--- config.mk ---
export PLATFORM = asap7
export DESIGN_NAME = gbf_stream_loader_flat
export DESIGN_NICKNAME = d
export VERILOG_FILES = /design/src/rtl/gbf_stream_loader_pkg.sv /design/src/rtl/gbf_stream_loader_if.sv /design/src/rtl/gbf_write_port_reg.sv /design/src/rtl/gbf_stream_loader.sv /design/src/flat_wrapper.sv
export SDC_FILE = /design/constraint.sdc
export NUM_CORES = 1
export LEC_CHECK = 0
export BUFFER_PORTS_ARGS = -buffer_cell BUFx4_ASAP7_75t_R
export CAP_MARGIN = 20
export CORE_ASPECT_RATIO = 2
export CORE_MARGIN = 1
export CORE_UTILIZATION = 50
export CORNER = BC
export DETAILED_ROUTE_END_ITERATION = 6
export PLACE_DENSITY_LB_ADDON = 0.05
export SYNTH_ARGS = -nofsm -noshare
export SYNTH_HDL_FRONTEND = slang
export SYNTH_HIERARCHICAL = 1
export SYNTH_MINIMUM_KEEP_SIZE = 0
export SYNTH_SLANG_ARGS = --single-unit
--- constraint.sdc ---
# times in ps, capacitances in fF
create_clock -name clk -period 1600 [get_ports clk]
set_input_delay 0 -clock clk [delete_from_list [all_inputs] [get_ports clk]]
set_output_delay 0 -clock clk [all_outputs]
set_load 0.5 [all_outputs]
--- src/rtl/gbf_stream_loader_pkg.sv ---
// Shared definitions for the GBF fill/drain blocks: state encoding, default
// widths and the fill-length clamp.
package gbf_stream_loader_pkg;

    localparam int DEF_DATA_BITWIDTH     = 256;
    localparam int DEF_ADDR_BITWIDTH     = 5;
    localparam int DEF_DEPTH             = 32;
    localparam int DEF_TILE_CNT_BITWIDTH = 16;

    typedef enum logic [2:0] {
        ST_IDLE,
        ST_WAIT_REQ,
        ST_FILL,
        ST_COMMIT,
        ST_DONE
    } load_state_t;

    // Zero-length fills become one word; oversize fills stop at the buffer depth.
    function automatic int unsigned clamp_fill_len(input int unsigned len,
                                                   input int unsigned depth);
        if (len == 0) begin
            return 1;
        end
        if (len > depth) begin
            return depth;
        end
        return len;
    endfunction

endpackage

--- src/rtl/gbf_stream_loader_if.sv ---
// Valid/ready word stream feeding a GBF loader.
interface gbf_stream_loader_if
    import gbf_stream_loader_pkg::*;
#(
    parameter int DATA_W = DEF_DATA_BITWIDTH
) ();

    logic              in_valid;
    logic [DATA_W-1:0] in_data;
    logic              in_ready;

    modport master (output in_valid, output in_data, input in_ready);
    modport slave  (input in_valid, input in_data, output in_ready);

endinterface

--- src/rtl/gbf_write_port_reg.sv ---
// Registered write strobe stage: one accepted beat becomes a single-cycle
// en/we/addr/w_data pulse on the selected buffer's a-side port.
module gbf_write_port_reg #(
    parameter int DATA_W = 256,
    parameter int ADDR_W = 5
) (
    input  logic              clk,
    input  logic              reset,
    input  logic              wr_valid,
    input  logic              wr_sel,
    input  logic [ADDR_W-1:0] wr_addr,
    input  logic [DATA_W-1:0] wr_data,
    output logic              en1a,
    output logic              we1a,
    output logic [ADDR_W-1:0] addr1a,
    output logic [DATA_W-1:0] w_data1a,
    output logic              en2a,
    output logic              we2a,
    output logic [ADDR_W-1:0] addr2a,
    output logic [DATA_W-1:0] w_data2a
);

    for (genvar gi = 0; gi < 2; gi++) begin : g_port
        logic              en_reg;
        logic [ADDR_W-1:0] addr_reg;
        logic [DATA_W-1:0] data_reg;
        logic              hit;

        assign hit = wr_valid && (wr_sel == 1'(gi));

        always_ff @(posedge clk or posedge reset) begin
            if (reset) begin
                en_reg   <= 1'b0;
                addr_reg <= '0;
                data_reg <= '0;
            end else begin
                en_reg <= hit;
                if (hit) begin
                    addr_reg <= wr_addr;
                    data_reg <= wr_data;
                end
            end
        end
    end

    assign en1a     = g_port[0].en_reg;
    assign we1a     = g_port[0].en_reg;
    assign addr1a   = g_port[0].addr_reg;
    assign w_data1a = g_port[0].data_reg;
    assign en2a     = g_port[1].en_reg;
    assign we2a     = g_port[1].en_reg;
    assign addr2a   = g_port[1].addr_reg;
    assign w_data2a = g_port[1].data_reg;

endmodule

--- src/rtl/gbf_stream_loader.sv ---
// Fills one operand's GBF double buffer from a word stream, alternating
// buffer 1 / buffer 2 on the controller's need_data requests.
module gbf_stream_loader
    import gbf_stream_loader_pkg::*;
#(
    parameter int GBF_DATA_BITWIDTH = DEF_DATA_BITWIDTH,
    parameter int GBF_ADDR_BITWIDTH = DEF_ADDR_BITWIDTH,
    parameter int GBF_DEPTH         = DEF_DEPTH,
    parameter int TILE_CNT_BITWIDTH = DEF_TILE_CNT_BITWIDTH
) (
    input  logic                         clk,
    input  logic                         reset,
    input  logic                         start,
    input  logic [GBF_ADDR_BITWIDTH:0]   cfg_fill_len,
    input  logic [TILE_CNT_BITWIDTH-1:0] cfg_num_tiles,
    gbf_stream_loader_if.slave           stream,
    input  logic                         gbf1_need_data,
    input  logic                         gbf2_need_data,
    output logic                         en1a,
    output logic                         we1a,
    output logic [GBF_ADDR_BITWIDTH-1:0] addr1a,
    output logic [GBF_DATA_BITWIDTH-1:0] w_data1a,
    output logic                         en2a,
    output logic                         we2a,
    output logic [GBF_ADDR_BITWIDTH-1:0] addr2a,
    output logic [GBF_DATA_BITWIDTH-1:0] w_data2a,
    output logic                         gbf_buf1_ready,
    output logic                         gbf_buf2_ready,
    output logic                         gbf_data_avail,
    output logic                         finish
);

    localparam int FILL_W = GBF_ADDR_BITWIDTH + 1;

    load_state_t                  state_reg;
    load_state_t                  state_next;
    logic [FILL_W-1:0]            fill_len_reg;
    logic [FILL_W-1:0]            word_cnt_reg;
    logic [TILE_CNT_BITWIDTH-1:0] num_tiles_reg;
    logic [TILE_CNT_BITWIDTH-1:0] tile_cnt_reg;
    logic                         target_reg;     // 0 = buffer 1, 1 = buffer 2
    logic [1:0]                   buf_ready_reg;

    logic start_ok;
    logic target_need;
    logic accept;
    logic last_beat;
    logic last_tile;

    assign start_ok    = start && (state_reg == ST_IDLE || state_reg == ST_DONE);
    assign target_need = target_reg ? gbf2_need_data : gbf1_need_data;
    assign accept      = (state_reg == ST_FILL) && stream.in_valid;
    assign last_beat   = (word_cnt_reg == fill_len_reg - FILL_W'(1));
    assign last_tile   = ((tile_cnt_reg + TILE_CNT_BITWIDTH'(1)) == num_tiles_reg);

    always_ff @(posedge clk or posedge reset) begin
        if (reset) begin
            state_reg <= ST_IDLE;
        end else begin
            state_reg <= state_next;
        end
    end

    always_comb begin
        state_next = state_reg;
        case (state_reg)
            ST_IDLE, ST_DONE: begin
                if (start_ok) begin
                    state_next = (cfg_num_tiles == '0) ? ST_DONE : ST_WAIT_REQ;
                end
            end
            ST_WAIT_REQ: begin
                if (target_need) begin
                    state_next = ST_FILL;
                end
            end
            ST_FILL: begin
                if (accept && last_beat) begin
                    state_next = ST_COMMIT;
                end
            end
            ST_COMMIT: begin
                state_next = last_tile ? ST_DONE : ST_WAIT_REQ;
            end
            default: state_next = ST_IDLE;
        endcase
    end

    // Tiles remain exactly while a fill sequence is in flight.
    always_comb begin
        stream.in_ready = 1'b0;
        gbf_data_avail  = 1'b0;
        finish          = 1'b0;
        case (state_reg)
            ST_WAIT_REQ: gbf_data_avail = 1'b1;
            ST_FILL: begin
                gbf_data_avail  = 1'b1;
                stream.in_ready = 1'b1;
            end
            ST_COMMIT:   gbf_data_avail = 1'b1;
            ST_DONE:     finish = 1'b1;
            default: ;
        endcase
    end

    always_ff @(posedge clk or posedge reset) begin
        if (reset) begin
            fill_len_reg  <= '0;
            word_cnt_reg  <= '0;
            num_tiles_reg <= '0;
            tile_cnt_reg  <= '0;
            target_reg    <= 1'b0;
            buf_ready_reg <= '0;
        end else begin
            if (start_ok) begin
                fill_len_reg  <= FILL_W'(clamp_fill_len(32'(cfg_fill_len), GBF_DEPTH));
                num_tiles_reg <= cfg_num_tiles;
                tile_cnt_reg  <= '0;
                word_cnt_reg  <= '0;
                target_reg    <= 1'b0;
            end
            // A buffer stops being ready as soon as its refill begins.
            if (state_reg == ST_WAIT_REQ && target_need) begin
                buf_ready_reg[target_reg] <= 1'b0;
            end
            if (accept) begin
                word_cnt_reg <= word_cnt_reg + FILL_W'(1);
            end
            if (state_reg == ST_COMMIT) begin
                buf_ready_reg[target_reg] <= 1'b1;
                tile_cnt_reg              <= tile_cnt_reg + TILE_CNT_BITWIDTH'(1);
                word_cnt_reg              <= '0;
                target_reg                <= ~target_reg;
            end
        end
    end

    assign gbf_buf1_ready = buf_ready_reg[0];
    assign gbf_buf2_ready = buf_ready_reg[1];

    gbf_write_port_reg #(
        .DATA_W (GBF_DATA_BITWIDTH),
        .ADDR_W (GBF_ADDR_BITWIDTH)
    ) u_wport (
        .clk      (clk),
        .reset    (reset),
        .wr_valid (accept),
        .wr_sel   (target_reg),
        .wr_addr  (word_cnt_reg[GBF_ADDR_BITWIDTH-1:0]),
        .wr_data  (stream.in_data),
        .en1a     (en1a),
        .we1a     (we1a),
        .addr1a   (addr1a),
        .w_data1a (w_data1a),
        .en2a     (en2a),
        .we2a     (we2a),
        .addr2a   (addr2a),
        .w_data2a (w_data2a)
    );

endmodule

--- src/flat_wrapper.sv ---
// flat-port wrapper written by rule: the top's interface ports become plain ports
module gbf_stream_loader_flat import gbf_stream_loader_pkg::*;
#(
    parameter int GBF_DATA_BITWIDTH = DEF_DATA_BITWIDTH,
    parameter int GBF_ADDR_BITWIDTH = DEF_ADDR_BITWIDTH,
    parameter int GBF_DEPTH         = DEF_DEPTH,
    parameter int TILE_CNT_BITWIDTH = DEF_TILE_CNT_BITWIDTH
)
  (clk, reset, start, cfg_fill_len, cfg_num_tiles, gbf1_need_data, gbf2_need_data, en1a, we1a, addr1a, w_data1a, en2a, we2a, addr2a, w_data2a, gbf_buf1_ready, gbf_buf2_ready, gbf_data_avail, finish, stream_in_valid, stream_in_data, stream_in_ready);
  gbf_stream_loader_if #(.DATA_W((256))) stream_i ();
  input  logic clk;
  input  logic reset;
  input  logic start;
  input  logic [GBF_ADDR_BITWIDTH:0] cfg_fill_len;
  input  logic [TILE_CNT_BITWIDTH-1:0] cfg_num_tiles;
  input  logic gbf1_need_data;
  input  logic gbf2_need_data;
  output logic en1a;
  output logic we1a;
  output logic [GBF_ADDR_BITWIDTH-1:0] addr1a;
  output logic [GBF_DATA_BITWIDTH-1:0] w_data1a;
  output logic en2a;
  output logic we2a;
  output logic [GBF_ADDR_BITWIDTH-1:0] addr2a;
  output logic [GBF_DATA_BITWIDTH-1:0] w_data2a;
  output logic gbf_buf1_ready;
  output logic gbf_buf2_ready;
  output logic gbf_data_avail;
  output logic finish;
  input wire logic [$bits(stream_i.in_valid)-1:0] stream_in_valid;
  input wire logic [$bits(stream_i.in_data)-1:0] stream_in_data;
  output wire logic [$bits(stream_i.in_ready)-1:0] stream_in_ready;
  assign stream_i.in_valid = stream_in_valid;
  assign stream_i.in_data = stream_in_data;
  assign stream_in_ready = stream_i.in_ready;
  gbf_stream_loader #(.GBF_DATA_BITWIDTH(GBF_DATA_BITWIDTH), .GBF_ADDR_BITWIDTH(GBF_ADDR_BITWIDTH), .GBF_DEPTH(GBF_DEPTH), .TILE_CNT_BITWIDTH(TILE_CNT_BITWIDTH)) u_core (.clk(clk), .reset(reset), .start(start), .cfg_fill_len(cfg_fill_len), .cfg_num_tiles(cfg_num_tiles), .stream(stream_i), .gbf1_need_data(gbf1_need_data), .gbf2_need_data(gbf2_need_data), .en1a(en1a), .we1a(we1a), .addr1a(addr1a), .w_data1a(w_data1a), .en2a(en2a), .we2a(we2a), .addr2a(addr2a), .w_data2a(w_data2a), .gbf_buf1_ready(gbf_buf1_ready), .gbf_buf2_ready(gbf_buf2_ready), .gbf_data_avail(gbf_data_avail), .finish(finish));
endmodule
# Word-level counts from Yosys, hierarchy flattened
# Cells that the tools add are included.
word_totals:
  output_inout_bits: 531
  wordCells: 78
  register_bits: 574
  input_bits: 284
classes:
  eq_ne: 9
  addsub: 3
  n_lt_le_gt_ge: 3
  reduce_logical: 16
  bitwise_logic: 4
  n_mux: 30
op_table:
  columns: ["cell", "count"]
  rows:
  - ["two-way mux 6 bit", 6]
  - ["two-way mux 16 bit", 2]
  - ["adder 16 x 1 -> 16 bit (second input constant)", 1]
  - ["equality test 16 bit", 1]
  - ["zero test 16 bit", 1]
  - ["two-way mux 3 bit", 5]
  - ["two-way mux 1 bit", 13]
  - ["one-hot mux 3 bit (4 select lines)", 1]
  - ["logical AND 1 bit", 7]
  - ["adder 6 x 1 -> 6 bit (second input constant)", 1]
  - ["equality test 3 x 2 -> 1 bit (second input constant)", 2]
  - ["equality test 6 bit", 1]
  - ["> comparator 6 bit (second input constant)", 1]
  - ["zero test 6 bit", 1]
  - ["subtractor 6 x 1 -> 6 bit (second input constant)", 1]
  - ["two-way mux 2 bit", 2]
  - ["!= test 2 x 1 -> 1 bit (second input constant)", 2]
  - ["equality test 3 x 1 -> 1 bit (second input constant)", 1]
  - ["equality test 3 bit (second input constant)", 1]
  - ["zero test 3 bit", 1]
  - ["AND reduction 3 bit", 1]
  - ["nonzero test 3 bit", 1]
  - ["OR reduction 3 bit", 1]
  - ["bitwise AND 2 bit", 1]
  - ["10 further kinds", 10]

# Depth between registers and ports, before layout
# Gate-level depths: netlist of the first run.
logic_depth:
  depth_word: 9
  depth_mapped: 10
  mapped_depth_nobuf: 7

# Cells and area by module
# Netlist of the first run, hierarchy kept.
by_module_without_submodules:
  columns: ["mod", "area_per_inst_um2", "seq_area_each_um2", "n_inst", "cells_per_inst"]
  rows:
  - ["gbf_write_port_reg", 332.074, 198.638, 1, 2241]
  - ["gbf_stream_loader", 46.496, 18.954, 1, 338]

# Least setup slack after synthesis of the first run
# Ideal clock, no wire load.
synth_timing:
  path_type: "register to register"
  startpoint: "reg u_core.state_reg[1]"
  endpoint: "reg u_core.u_wport.g_port[0].data_reg[100], in the netlist u_core/u_wport/w_data1a[100]"
  setup_slack_ps: 1348.6
  setup_time_ps: 14.6
  path_buffers: 3
  required_ps: 1585.4
  path_stages_with_launch: 11
  synth_period_minus_slack_ps: 251.4
  arrival_ps: 236.7
  path_cell_list: "DFFASRHQNx1 > INVx1 > AND3x1 > BUFx2 > NAND2x1 > INVx1 > INVx3 > NOR2x2 > BUFx2 > BUFx3 > OA21x2"
synth_between:
  elab_chain_cells: 3
synth_rtl:
  columns: ["element", "line", "text"]
  rows:
  - ["start, declared", "gbf_stream_loader.sv:35", "load_state_t state_reg;"]
  - ["start signal, assigned", "gbf_stream_loader.sv:60", "state_reg <= state_next;"]
  - ["equality test 3 x 2 -> 1 bit", "gbf_stream_loader.sv:52", "assign accept = (state_reg == ST_FILL) && stream.in_valid;"]
  - ["logical AND 1 bit", "gbf_stream_loader.sv:52", null]
  - ["named net u_core.accept", "gbf_stream_loader.sv:46", "logic accept;"]
  - ["logical AND 1 bit", "gbf_write_port_reg.sv:29", "assign hit = wr_valid && (wr_sel == 1'(gi));"]
  - ["end signal, assigned", "gbf_write_port_reg.sv:40", "data_reg <= wr_data;"]
  - ["end, declared", "gbf_write_port_reg.sv:26", "logic [DATA_W-1:0] data_reg;"]
# The timed path passes the listed nets, and every way through them passes these cells.
# A chain may end at the register's enable or synchronous reset.

# Worst setup path in the final report of the first run
layout_timing:
  startpoint: "reg u_core.state_reg[1]"
  endpoint: "reg u_core.u_wport.g_port[1].data_reg[110], in the netlist u_core/u_wport/w_data2a[110]"
layout_between:
  elab_chain_cells: 3
layout_rtl:
  columns: ["element", "line"]
  rows:
  - ["equality test 3 x 2 -> 1 bit", "gbf_stream_loader.sv:52"]
  - ["logical AND 1 bit", "gbf_stream_loader.sv:52"]
  - ["named net u_core.accept", "gbf_stream_loader.sv:46"]
  - ["logical AND 1 bit", "gbf_write_port_reg.sv:29"]
  - ["end signal, assigned", "gbf_write_port_reg.sv:40"]
  - ["end, declared", "gbf_write_port_reg.sv:26"]
# The timed path passes the listed nets, and every way through them passes these cells.

==> results of run 1 <==
==> cell families (layout without fill, tap and decap cells) <==
logic type	Yosys count	in the layout
buffers and inverters	729	3224
AND/OR/NAND/NOR	632	632
AO/OA/AOI/OAI	615	615
flip-flops	574	574
XOR/XNOR	26	26
other	2	574
adder cells (fa/ha/maj)	1	1
==> cells in the mapped netlist (2+ instances only) <==
master	n	share of area (%)
AND2x2	8	0.18
AND3x1	18	0.42
AND4x1	4	0.11
AO21x1	33	0.76
AO22x1	2	0.069
AO32x1	4	0.12
AOI21x1	6	0.18
BUFx2	120	2.3
BUFx3	36	0.83
BUFx6f	4	0.15
DFFASRHQNx1	574	57
INVx1	566	6.5
INVx3	2	0.039
NAND2x1	26	0.60
NAND3x1	2	0.085
NOR2x1	9	0.21
NOR3x1	2	0.085
OA211x2	3	0.092
OA21x2	549	15
OAI21x1	11	0.34
OAI22x1	3	0.12
OR2x2	270	6.2
OR3x1	273	6.3
OR4x1	15	0.40
OR5x1	3	0.092
TIEHIx1	2	0.023
XNOR2x1	3	0.14
XNOR2x2	18	0.76
XOR2x2	5	0.21
==> report_power, final <==
group	total [mW]	internal [mW]	switching, mW
combinational	1.61	0.982	0.627
sequential	1.06	0.950	0.107
clock	0.384	0.196	0.187
total	3.05	2.13	0.922
==> worst paths after layout <==
path                                              start                      endpoint  slack [ps]  cells after the start
min in group asynchronous                         reset        u_core/fill_len_reg[4]           8                      8
setup / recovery                    u_core/state_reg[1]  u_core/u_wport/w_data2a[110]        1075                     11
max in group asynchronous                         reset  u_core/u_wport/w_data2a[236]        1363                      9
setup reg to reg                    u_core/state_reg[1]  u_core/u_wport/w_data2a[110]        1075                     11
hold reg to reg            u_core/u_wport/w_data1a[132]  u_core/u_wport/w_data1a[132]          49                      2
hold / removal                         cfg_num_tiles[2]       u_core/num_tiles_reg[2]           3                      7
==> tightest hold or removal path, delay by kind of cell <==
kind | cells | cell delay (ps)
buf+inv | 6 | 79
compound gates | 1 | 16
==> cell type report <==
cell class                 instances  area, sq um  area share, %
clock inverter                     5        0.423         0.0675
tie                              574         25.1           4.01
timing repair buffer            2609          215           34.4
clock buffer                      42         11.1           1.76
multi-input combinational       1274          123           19.7
tap                              286         8.34           1.33
inverter                         568         25.0           3.99
sequential                       574          218           34.7
==> timing repair <==
item                      in CTS  in global routing
setup buffers                  0                  0
hold buffers                 832                942
hold endpoints to repair     649                405
==> metal layers <==
layer	GRT usage [%]	wire, um	vias to the layer above
M1	-	-	13500
M2	34.7	3920	20700
M3	31.4	7110	4971
M4	8.97	2860	604
M5	3.70	590	42
M6	0	34	2
M7	0	2	-
==> stage by stage <==
stage	instance area, sq um	worst slack (ps)
finish	626	1075
global route	626	1098
CTS	557	1151
detailed placement	485	1158
global placement	485	1156
floorplan	404	591
==> flow_metrics.env, run 1 <==
export IMPL_outcome="completed"
export IMPL_port_buffers=814
export IMPL_cp_required_ps=1667
export IMPL_hold_viol_final=0
export IMPL_cp_max_fo=109
export IMPL_die_y_um=40.9
export IMPL_firstDrtPassIters=4
export IMPL_nFillCells=2653
export IMPL_hold_class="in -> reg"
export IMPL_overflow=0
export IMPL_cts_root_buffer="BUFx8"
export IMPL_final_cell_mix="BUFx2 (1776), BUFx4 (814), DFFASRHQNx1 (574), TIEHIx1 (574), INVx1 (564)"
export IMPL_crit_path_start_kind="flip-flop"
export IMPL_cp_slowest_cell="BUFx3"
export IMPL_layout_drive_gt1_share_pct=62.3
export IMPL_n_antenna_cell=0
export IMPL_drc_errors=0
export IMPL_layout_commonest_cell="BUFx2"
export IMPL_track_usage_pct=15.9
export IMPL_synthToLayoutAreaGrowth_pct=65.4
export IMPL_syn_avg_cell_area_sq_um=0.147
export IMPL_ant_nets=0
export IMPL_synth_flop_cell="DFFASRHQNx1"
export IMPL_dp_final_hpwl_um=7940
export IMPL_wl_per_cell_um=2.45
export IMPL_min_period_over_period_pct=32.8
export IMPL_cts_resized=0
export IMPL_syn_inst=2579
export IMPL_layout_nets=5911
export IMPL_cts_tree="built"
export IMPL_max_cap_viol_count=0
export IMPL_row_count=143
export IMPL_dp_cells=4108
export IMPL_yosys_area_share_simple_pct=14.8
export IMPL_final_setup_tns_ps=0
export IMPL_die_w_um=21.5
export IMPL_power_density_mw_per_mm2=4870
export IMPL_synthAdderAreaFrac_pct=0.0347
export IMPL_grt_setup_unrepaired="no"
export IMPL_synth_comb_area_leader="compound AO/OA/AOI/OAI gates"
export IMPL_grt_pass1_vias=30700
export IMPL_maxSlewViolCount=0
export IMPL_routed_via_density=6.71
export IMPL_grt_max_degree=155
export IMPL_fin_util_pct=83.7
export IMPL_synth_compound_area_share_pct=16.6
export IMPL_start_util_pct=50.6
export IMPL_path_delay_family="buffers and inverters"
export IMPL_cp_arrival_ps=592
export IMPL_synth_seq_cells=574
export IMPL_ys_warn_count=34
export IMPL_tightest_slew_ps=299
export IMPL_worstSkewPairLatency_ps=79
export IMPL_clk_pin_slew_ps=18
export IMPL_final_cells=5932
export IMPL_slowest_delay_ps=71
export IMPL_syn_cell_area_sq_um=379
export IMPL_max_clock_freq_mhz=1910
export IMPL_slew_headroom_pct=6.66
export IMPL_ctsHtreeMaxLevel=1
export IMPL_skew_ps=7.94
export IMPL_crit_chain="INVx1 -> AND3x1 -> NAND2x1 -> INVx1 -> NAND2x2 -> BUFx6f -> BUFx3 -> OR2x2 -> BUFx2 -> OA21x2 -> BUFx2"
export IMPL_synthXorXnorAreaFrac_pct=1.11
export IMPL_cts_made_buffers=26
export IMPL_finalSetupViolations=0
export IMPL_gp_congestion=0.612
export IMPL_vias=39800
export IMPL_cts_buffer_depth=3
export IMPL_io_pins=815
export IMPL_p_total_mw=3.05
export IMPL_die_area_sq_um=878
export IMPL_timing_critical_path_buf_inv=6
export IMPL_whs_ps=2.51
export IMPL_drt_total_wl_um=14500
export IMPL_period_needed_ps=525
export IMPL_crit_path_end_kind="flip-flop"
export IMPL_ys_types=37
export IMPL_async_flop_share_pct=100
export IMPL_core_area_sq_um=748
export IMPL_drtIter0Drc=918
export IMPL_seq_area_frac_synth_pct=57.5
export IMPL_ir_worst_vdd_v=0.00232
export IMPL_grt_pass1_wl_um=17600
export IMPL_p_leak_nw=347
export IMPL_critPathKind="reg -> reg"
export IMPL_clock_sinks=574
(Power assumes the default switching activity.)
==> run 2: changes to the inputs <==
==> constraint.sdc (replaced) <==
# times in ps, capacitances in fF
create_clock -name clk -period 490 [get_ports clk]
set_input_delay 0 -clock clk [delete_from_list [all_inputs] [get_ports clk]]
set_output_delay 0 -clock clk [all_outputs]
set_load 0.5 [all_outputs]
==> run 2 against run 1 <==
The flow now finishes with violations (slew limit). Register-to-register slack worse by 1000 ps. Sequential share of layout area is 0.16 points higher. Die area stayed put. Total power grew to 3.2 times the previous value. Sequential power grew to 3.3 times the previous value. Hold slack worse by 0.60 ps. Cell count is 0.52% lower. Flip-flop and latch count stayed put. Non-clock buffer count is 29 lower. Worst setup slack worse by 1000 ps. Count of clock-buffer cells in the layout is 2 lower. Largest cell class unchanged. Largest power group unchanged.
==> flow_metrics.env, run 2 (synthesized netlist as in run 1, its figures left out) <==
export IMPL_crit_chain="INVx1 -> AND3x1 -> NAND2x1 -> INVx1 -> INVx4 -> BUFx6f -> OR3x1 -> BUFx2 -> OA21x2 -> BUFx2"
export IMPL_p_total_mw=9.86
export IMPL_firstDrtPassIters=4
export IMPL_port_buffers=814
export IMPL_crit_path_end_kind="flip-flop"
export IMPL_io_pins=815
export IMPL_max_clock_freq_mhz=2350
export IMPL_cts_setup_buffers=0
export IMPL_die_area_sq_um=878
export IMPL_layout_nets=5882
export IMPL_min_period_over_period_pct=87.0
export IMPL_cts_tree="built"
export IMPL_n_antenna_cell=0
export IMPL_timing_critical_path_buf_inv=6
export IMPL_finalSetupViolations=0
export IMPL_wl_per_cell_um=2.42
export IMPL_tightest_slew_ps=345
export IMPL_combinationalPowerShare_pct=53.1
export IMPL_ctsHoldBuffers=835
export IMPL_p_leak_nw=346
export IMPL_grt_pass1_wl_um=17800
export IMPL_core_area_sq_um=748
export IMPL_cp_max_fo=107
export IMPL_drtIter0Drc=841
export IMPL_worstSkewPairLatency_ps=79
export IMPL_skew_ps=10.1
export IMPL_cp_required_ps=560
export IMPL_max_cap_viol_count=0
export IMPL_top_layer="M7"
export IMPL_grt_setup_unrepaired="no"
export IMPL_die_y_um=40.9
export IMPL_clk_pin_slew_ps=22
export IMPL_synthToLayoutAreaGrowth_pct=64.7
export IMPL_routed_via_density=6.66
export IMPL_dr_wl_m4_um=2660
export IMPL_ctsHtreeMaxLevel=1
export IMPL_route_m3_wl_um=7140
export IMPL_track_usage_pct=16.1
export IMPL_hold_viol_final=0
export IMPL_final_setup_tns_ps=0
export IMPL_crit_path_start_kind="flip-flop"
export IMPL_pwr_share_seq_pct=35.0
export IMPL_slew_headroom_pct=-7.73
export IMPL_violations="slew limit"
export IMPL_cts_buffer_depth=3
export IMPL_maxSlewViolCount=57
export IMPL_drc_errors=0
export IMPL_cp_arrival_ps=496
export IMPL_slowest_delay_ps=60
export IMPL_grt_max_degree=112
export IMPL_critPathKind="reg -> reg"
export IMPL_vias=39300
export IMPL_pwr_share_clk_pct=11.9
export IMPL_ant_nets=0
export IMPL_start_util_pct=50.6
export IMPL_hold_class="in -> reg"
export IMPL_layout_commonest_cell="BUFx2"
export IMPL_power_density_mw_per_mm2=15800
export IMPL_period_needed_ps=426
export IMPL_grt_pass1_vias=30600
export IMPL_cp_slowest_cell="DFFASRHQNx1"
export IMPL_drt_total_wl_um=14300
export IMPL_dp_final_hpwl_um=8140
export IMPL_p_sw_share_pct=30.3
export IMPL_ir_worst_vdd_v=0.00771
export IMPL_cts_root_buffer="BUFx8"
export IMPL_final_cell_mix="BUFx2 (1737), BUFx4 (814), DFFASRHQNx1 (574), TIEHIx1 (574), INVx1 (564)"
export IMPL_outcome="finished, violations left"
export IMPL_switchingPower_mw=2.99
export IMPL_layout_drive_gt1_share_pct=62.1
export IMPL_row_count=143
export IMPL_wl_m2_um=3950
export IMPL_clock_sinks=574
export IMPL_internal_power_mw=6.87
export IMPL_gp_congestion=0.644
export IMPL_overflow=0
export IMPL_cts_made_buffers=26
export IMPL_path_delay_family="buffers and inverters"
export IMPL_die_w_um=21.5
## run 2: cell count changes in the layout (fill, tap and decap cells not counted), sizes merged
cell	delta
BUF	-31
## run 2: cell type report
class                           count  area (sq um)
Tie cell                          574          25.1
Inverter                          568          25.1
Tap cell                          286          8.34
Clock buffer                       40          9.90
Clock inverter                      5         0.437
Multi-Input combinational cell   1274           123
Timing Repair Buffer             2580           214
Fill cell                        2635           125
Sequential cell                   574           218
## run 2: worst paths after layout
check	startpoint	to	slack, ps	cells after the start
min in group asynchronous	reset	u_core/u_wport/addr2a[0]	8	7
min	stream_in_data[32]	u_core/u_wport/w_data2a[32]	2	7
min reg2reg	u_core/u_wport/w_data1a[6]	u_core/u_wport/w_data1a[6]	49	2
max in group asynchronous	reset	u_core/u_wport/w_data2a[83]	378	7
max reg2reg	u_core/state_reg[1]	u_core/u_wport/w_data1a[241]	64	10
max	u_core/state_reg[1]	u_core/u_wport/w_data1a[241]	64	10
## run 2: worst min-delay path: cells and delay by family
kind / cells / cell delay, ps
AOI/OAI and AO/OA: 1 / 11
and+or+nand+nor: 1 / 16
buffers and inverters: 5 / 66
## run 2: power groups by stage
stage / clock [mW] / combinational [mW] / sequential (mW)
finish: 1.18 / 5.24 / 3.45
detailed placement: 0 / 4.27 / 3.46
global route: 1.21 / 5.37 / 3.48
global placement: 0 / 4.24 / 3.45
floorplan: 0 / 2.33 / 3.44
CTS: 1.17 / 4.72 / 3.42
## run 2: through the flow
step                      hold slack (ps)  worst slack [ps]  util (%)  instance area (sq um)  std cells
after global routing                0.955              87.7      83.3                    623       5901
final                                1.90              63.8      83.3                    623       5901
after floorplan                      4.54               159         -                    404       3151
after CTS                           -50.7               130      74.5                    558       5004
after global placement               22.9               141      65.0                    487       4124
after detailed placement             23.2               138      65.0                    487       4124
## run 2: layer usage
metal / up-vias / track usage (%)
M1: 13500 / -
M2: 20500 / 35.3
M3: 4755 / 32.5
M4: 535 / 8.05
M5: 36 / 3.47
M6: 8 / 0
M7: - / 0.0759
==> run 3: changes to the inputs <==
==> constraint.sdc (replaced) <==
# times in ps, capacitances in fF
create_clock -name clk -period 461 [get_ports clk]
set_input_delay 0 -clock clk [delete_from_list [all_inputs] [get_ports clk]]
set_output_delay 0 -clock clk [all_outputs]
set_load 0.5 [all_outputs]
==> run 3 against run 2 <==
The run now ends clean. Combinational power up 6.5%. Fmax up 10%. Global-route usage about the same. Utilization up 0.31 points. Cell count up 0.17%. Design area up 0.37%. Routed wire length up 2.6%. Critical path depth unchanged. Register-to-register slack better by 10 ps. Critical path type unchanged. Critical endpoint is now u_core/u_wport/w_data2a[90].
==> flow_metrics.env, run 3 (synthesized netlist as in run 1, its figures left out) <==
export IMPL_finalSetupViolations=0
export IMPL_period_needed_ps=387
export IMPL_crit_path_start_kind="flip-flop"
export IMPL_pwr_share_clk_pct=12.6
export IMPL_cp_max_fo=85
export IMPL_use_m3_pct=32.4
export IMPL_path_delay_family="simple AND/OR/NAND/NOR gates"
export IMPL_grt_pass1_vias=30600
export IMPL_critPathKind="reg -> reg"
export IMPL_cts_setup_buffers=0
export IMPL_p_sw_share_pct=30.5
export IMPL_worstSkewPairLatency_ps=80
export IMPL_r2r_start="u_core/state_reg[1]"
export IMPL_switchingPower_mw=3.23
export IMPL_slew_headroom_pct=16.4
export IMPL_layout_commonest_cell="BUFx2"
export IMPL_cts_root_buffer="BUFx8"
export IMPL_ant_nets=0
export IMPL_max_clock_freq_mhz=2590
export IMPL_synthToLayoutAreaGrowth_pct=65.3
export IMPL_use_m2_pct=35.0
export IMPL_grt_busiest_layer="M2"
export IMPL_final_cell_mix="BUFx2 (1736), BUFx4 (814), DFFASRHQNx1 (574), TIEHIx1 (574), INVx1 (564)"
export IMPL_maxSlewViolCount=0
export IMPL_pwr_share_seq_pct=34.7
export IMPL_route_m3_wl_um=7330
export IMPL_cp_arrival_ps=446
export IMPL_row_count=143
export IMPL_ir_worst_vdd_v=0.00856
export IMPL_drtIter0Drc=915
export IMPL_r2r_end="u_core/u_wport/w_data2a[90]"
export IMPL_whs_ps=2.53
export IMPL_ff2ff_path_depth=10
export IMPL_track_usage_pct=16.0
export IMPL_n_antenna_cell=0
export IMPL_grt_max_degree=172
export IMPL_start_util_pct=50.6
export IMPL_dr_wl_m4_um=2780
export IMPL_tightest_slew_ps=268
export IMPL_skew_ps=8.28
export IMPL_cp_required_ps=520
export IMPL_die_y_um=40.9
export IMPL_final_setup_tns_ps=0
export IMPL_grtUsagem4_pct=8.35
export IMPL_drc_errors=0
export IMPL_min_period_over_period_pct=83.9
export IMPL_cp_slowest_cell="DFFASRHQNx1"
export IMPL_overflow=0
export IMPL_clock_sinks=574
export IMPL_crit_start="u_core/state_reg[1]"
export IMPL_p_total_mw=10.6
export IMPL_p_leak_nw=348
export IMPL_die_w_um=21.5
export IMPL_crit_chain="INVx1 -> AND3x1 -> NAND2x1 -> INVx1 -> NAND2x2 -> BUFx6f -> OR2x2 -> BUFx2 -> OA21x2 -> BUFx2"
export IMPL_layout_nets=5889
export IMPL_firstDrtPassIters=4
export IMPL_drt_total_wl_um=14700
export IMPL_routed_via_density=6.72
export IMPL_slowest_delay_ps=60
export IMPL_wl_m2_um=3940
export IMPL_cts_made_buffers=26
export IMPL_timing_critical_path_buf_inv=5
export IMPL_crit_path_end_kind="flip-flop"
export IMPL_gp_congestion=0.630
export IMPL_wl_per_cell_um=2.48
export IMPL_internal_power_mw=7.36
export IMPL_hold_class="in -> reg"
export IMPL_core_area_sq_um=748
export IMPL_die_area_sq_um=878
export IMPL_max_cap_viol_count=0
export IMPL_ctsHtreeMaxLevel=1
export IMPL_combinationalPowerShare_pct=52.7
export IMPL_dp_final_hpwl_um=8140
export IMPL_cts_buffer_depth=3
export IMPL_clk_pin_slew_ps=20
export IMPL_grt_setup_unrepaired="no"
export IMPL_io_pins=815
export IMPL_endpoint="u_core/u_wport/w_data2a[90]"
export IMPL_cts_tree="built"
export IMPL_hold_viol_final=0
export IMPL_grt_pass1_wl_um=17800
export IMPL_vias=39700
export IMPL_power_density_mw_per_mm2=16900
export IMPL_port_buffers=814
export IMPL_layout_drive_gt1_share_pct=62.2
export IMPL_cp_num_cells=10
export IMPL_outcome="completed"
export IMPL_nFillCells=2615
export IMPL_r2r_setup_slack_ps=74
## run 3: timing repair
action	4_1_cts	5_1_grt
endpoints found under the setup margin	0	0
endpoints found under the hold margin	774	493
hold buffers	837	899
## run 3: how the worst min path moves through the flow
stage	start	end	cells past startpoint
after global routing	cfg_num_tiles[1]	u_core/num_tiles_reg[1]	7
after global placement	cfg_num_tiles[3]	u_core/num_tiles_reg[3]	2
after CTS	stream_in_data[112]	u_core/u_wport/w_data2a[112]	3
final	stream_in_data[99]	u_core/u_wport/w_data1a[99]	7
after floorplan	stream_in_valid	u_core/word_cnt_reg[3]	1
after detailed placement	cfg_num_tiles[3]	u_core/num_tiles_reg[3]	2
## run 3: area by class of cell
class | count | area, sq um | area share (%)
Sequential cell | 574 | 218 | 34.8
Timing Repair Buffer | 2587 | 214 | 34.2
Multi-Input combinational cell | 1274 | 123 | 19.7
Inverter | 568 | 25.1 | 4.01
Tie cell | 574 | 25.1 | 4.01
Clock buffer | 38 | 10.5 | 1.67
Tap cell | 286 | 8.34 | 1.33
Clock inverter | 10 | 1.59 | 0.254
## run 3: stage by stage
stage | instances | setup WS, ps | utilization, % | area [sq um]
2_1_floorplan | 3151 | 130 | - | 404
6_report | 5911 | 74.2 | 83.6 | 626
5_1_grt | 5911 | 72.7 | 83.6 | 626
4_1_cts | 5012 | 115 | 74.9 | 560
3_5_place_dp | 4127 | 134 | 65.1 | 487
3_3_place_gp | 4127 | 139 | 65.1 | 487
## run 3: worst register-to-register path, delay by kind of cell, from the launching register on
kind / cells / stage delay, ps
AND/OR/NAND/NOR: 4 / 181
AO/OA/AOI/OAI: 1 / 16
buffers and inverters: 5 / 112
flip-flops: 1 / 60
## run 3: layer usage
metal  part of all wire, %  vias to the layer above
M1                       -                    13500
M2                      27                    20700
M3                      50                     4912
M4                      19                      613
M5                     3.9                       36
M6                    0.18                        8
M7                    0.14                        -
## run 3: power by group through the flow
stage	clock (mW)	combinational (mW)	sequential, mW
2_1_floorplan	0	2.48	3.66
3_3_place_gp	0	4.50	3.67
3_5_place_dp	0	4.54	3.68
4_1_cts	1.32	5.06	3.63
5_1_grt	1.37	5.72	3.70
6_report	1.33	5.58	3.67
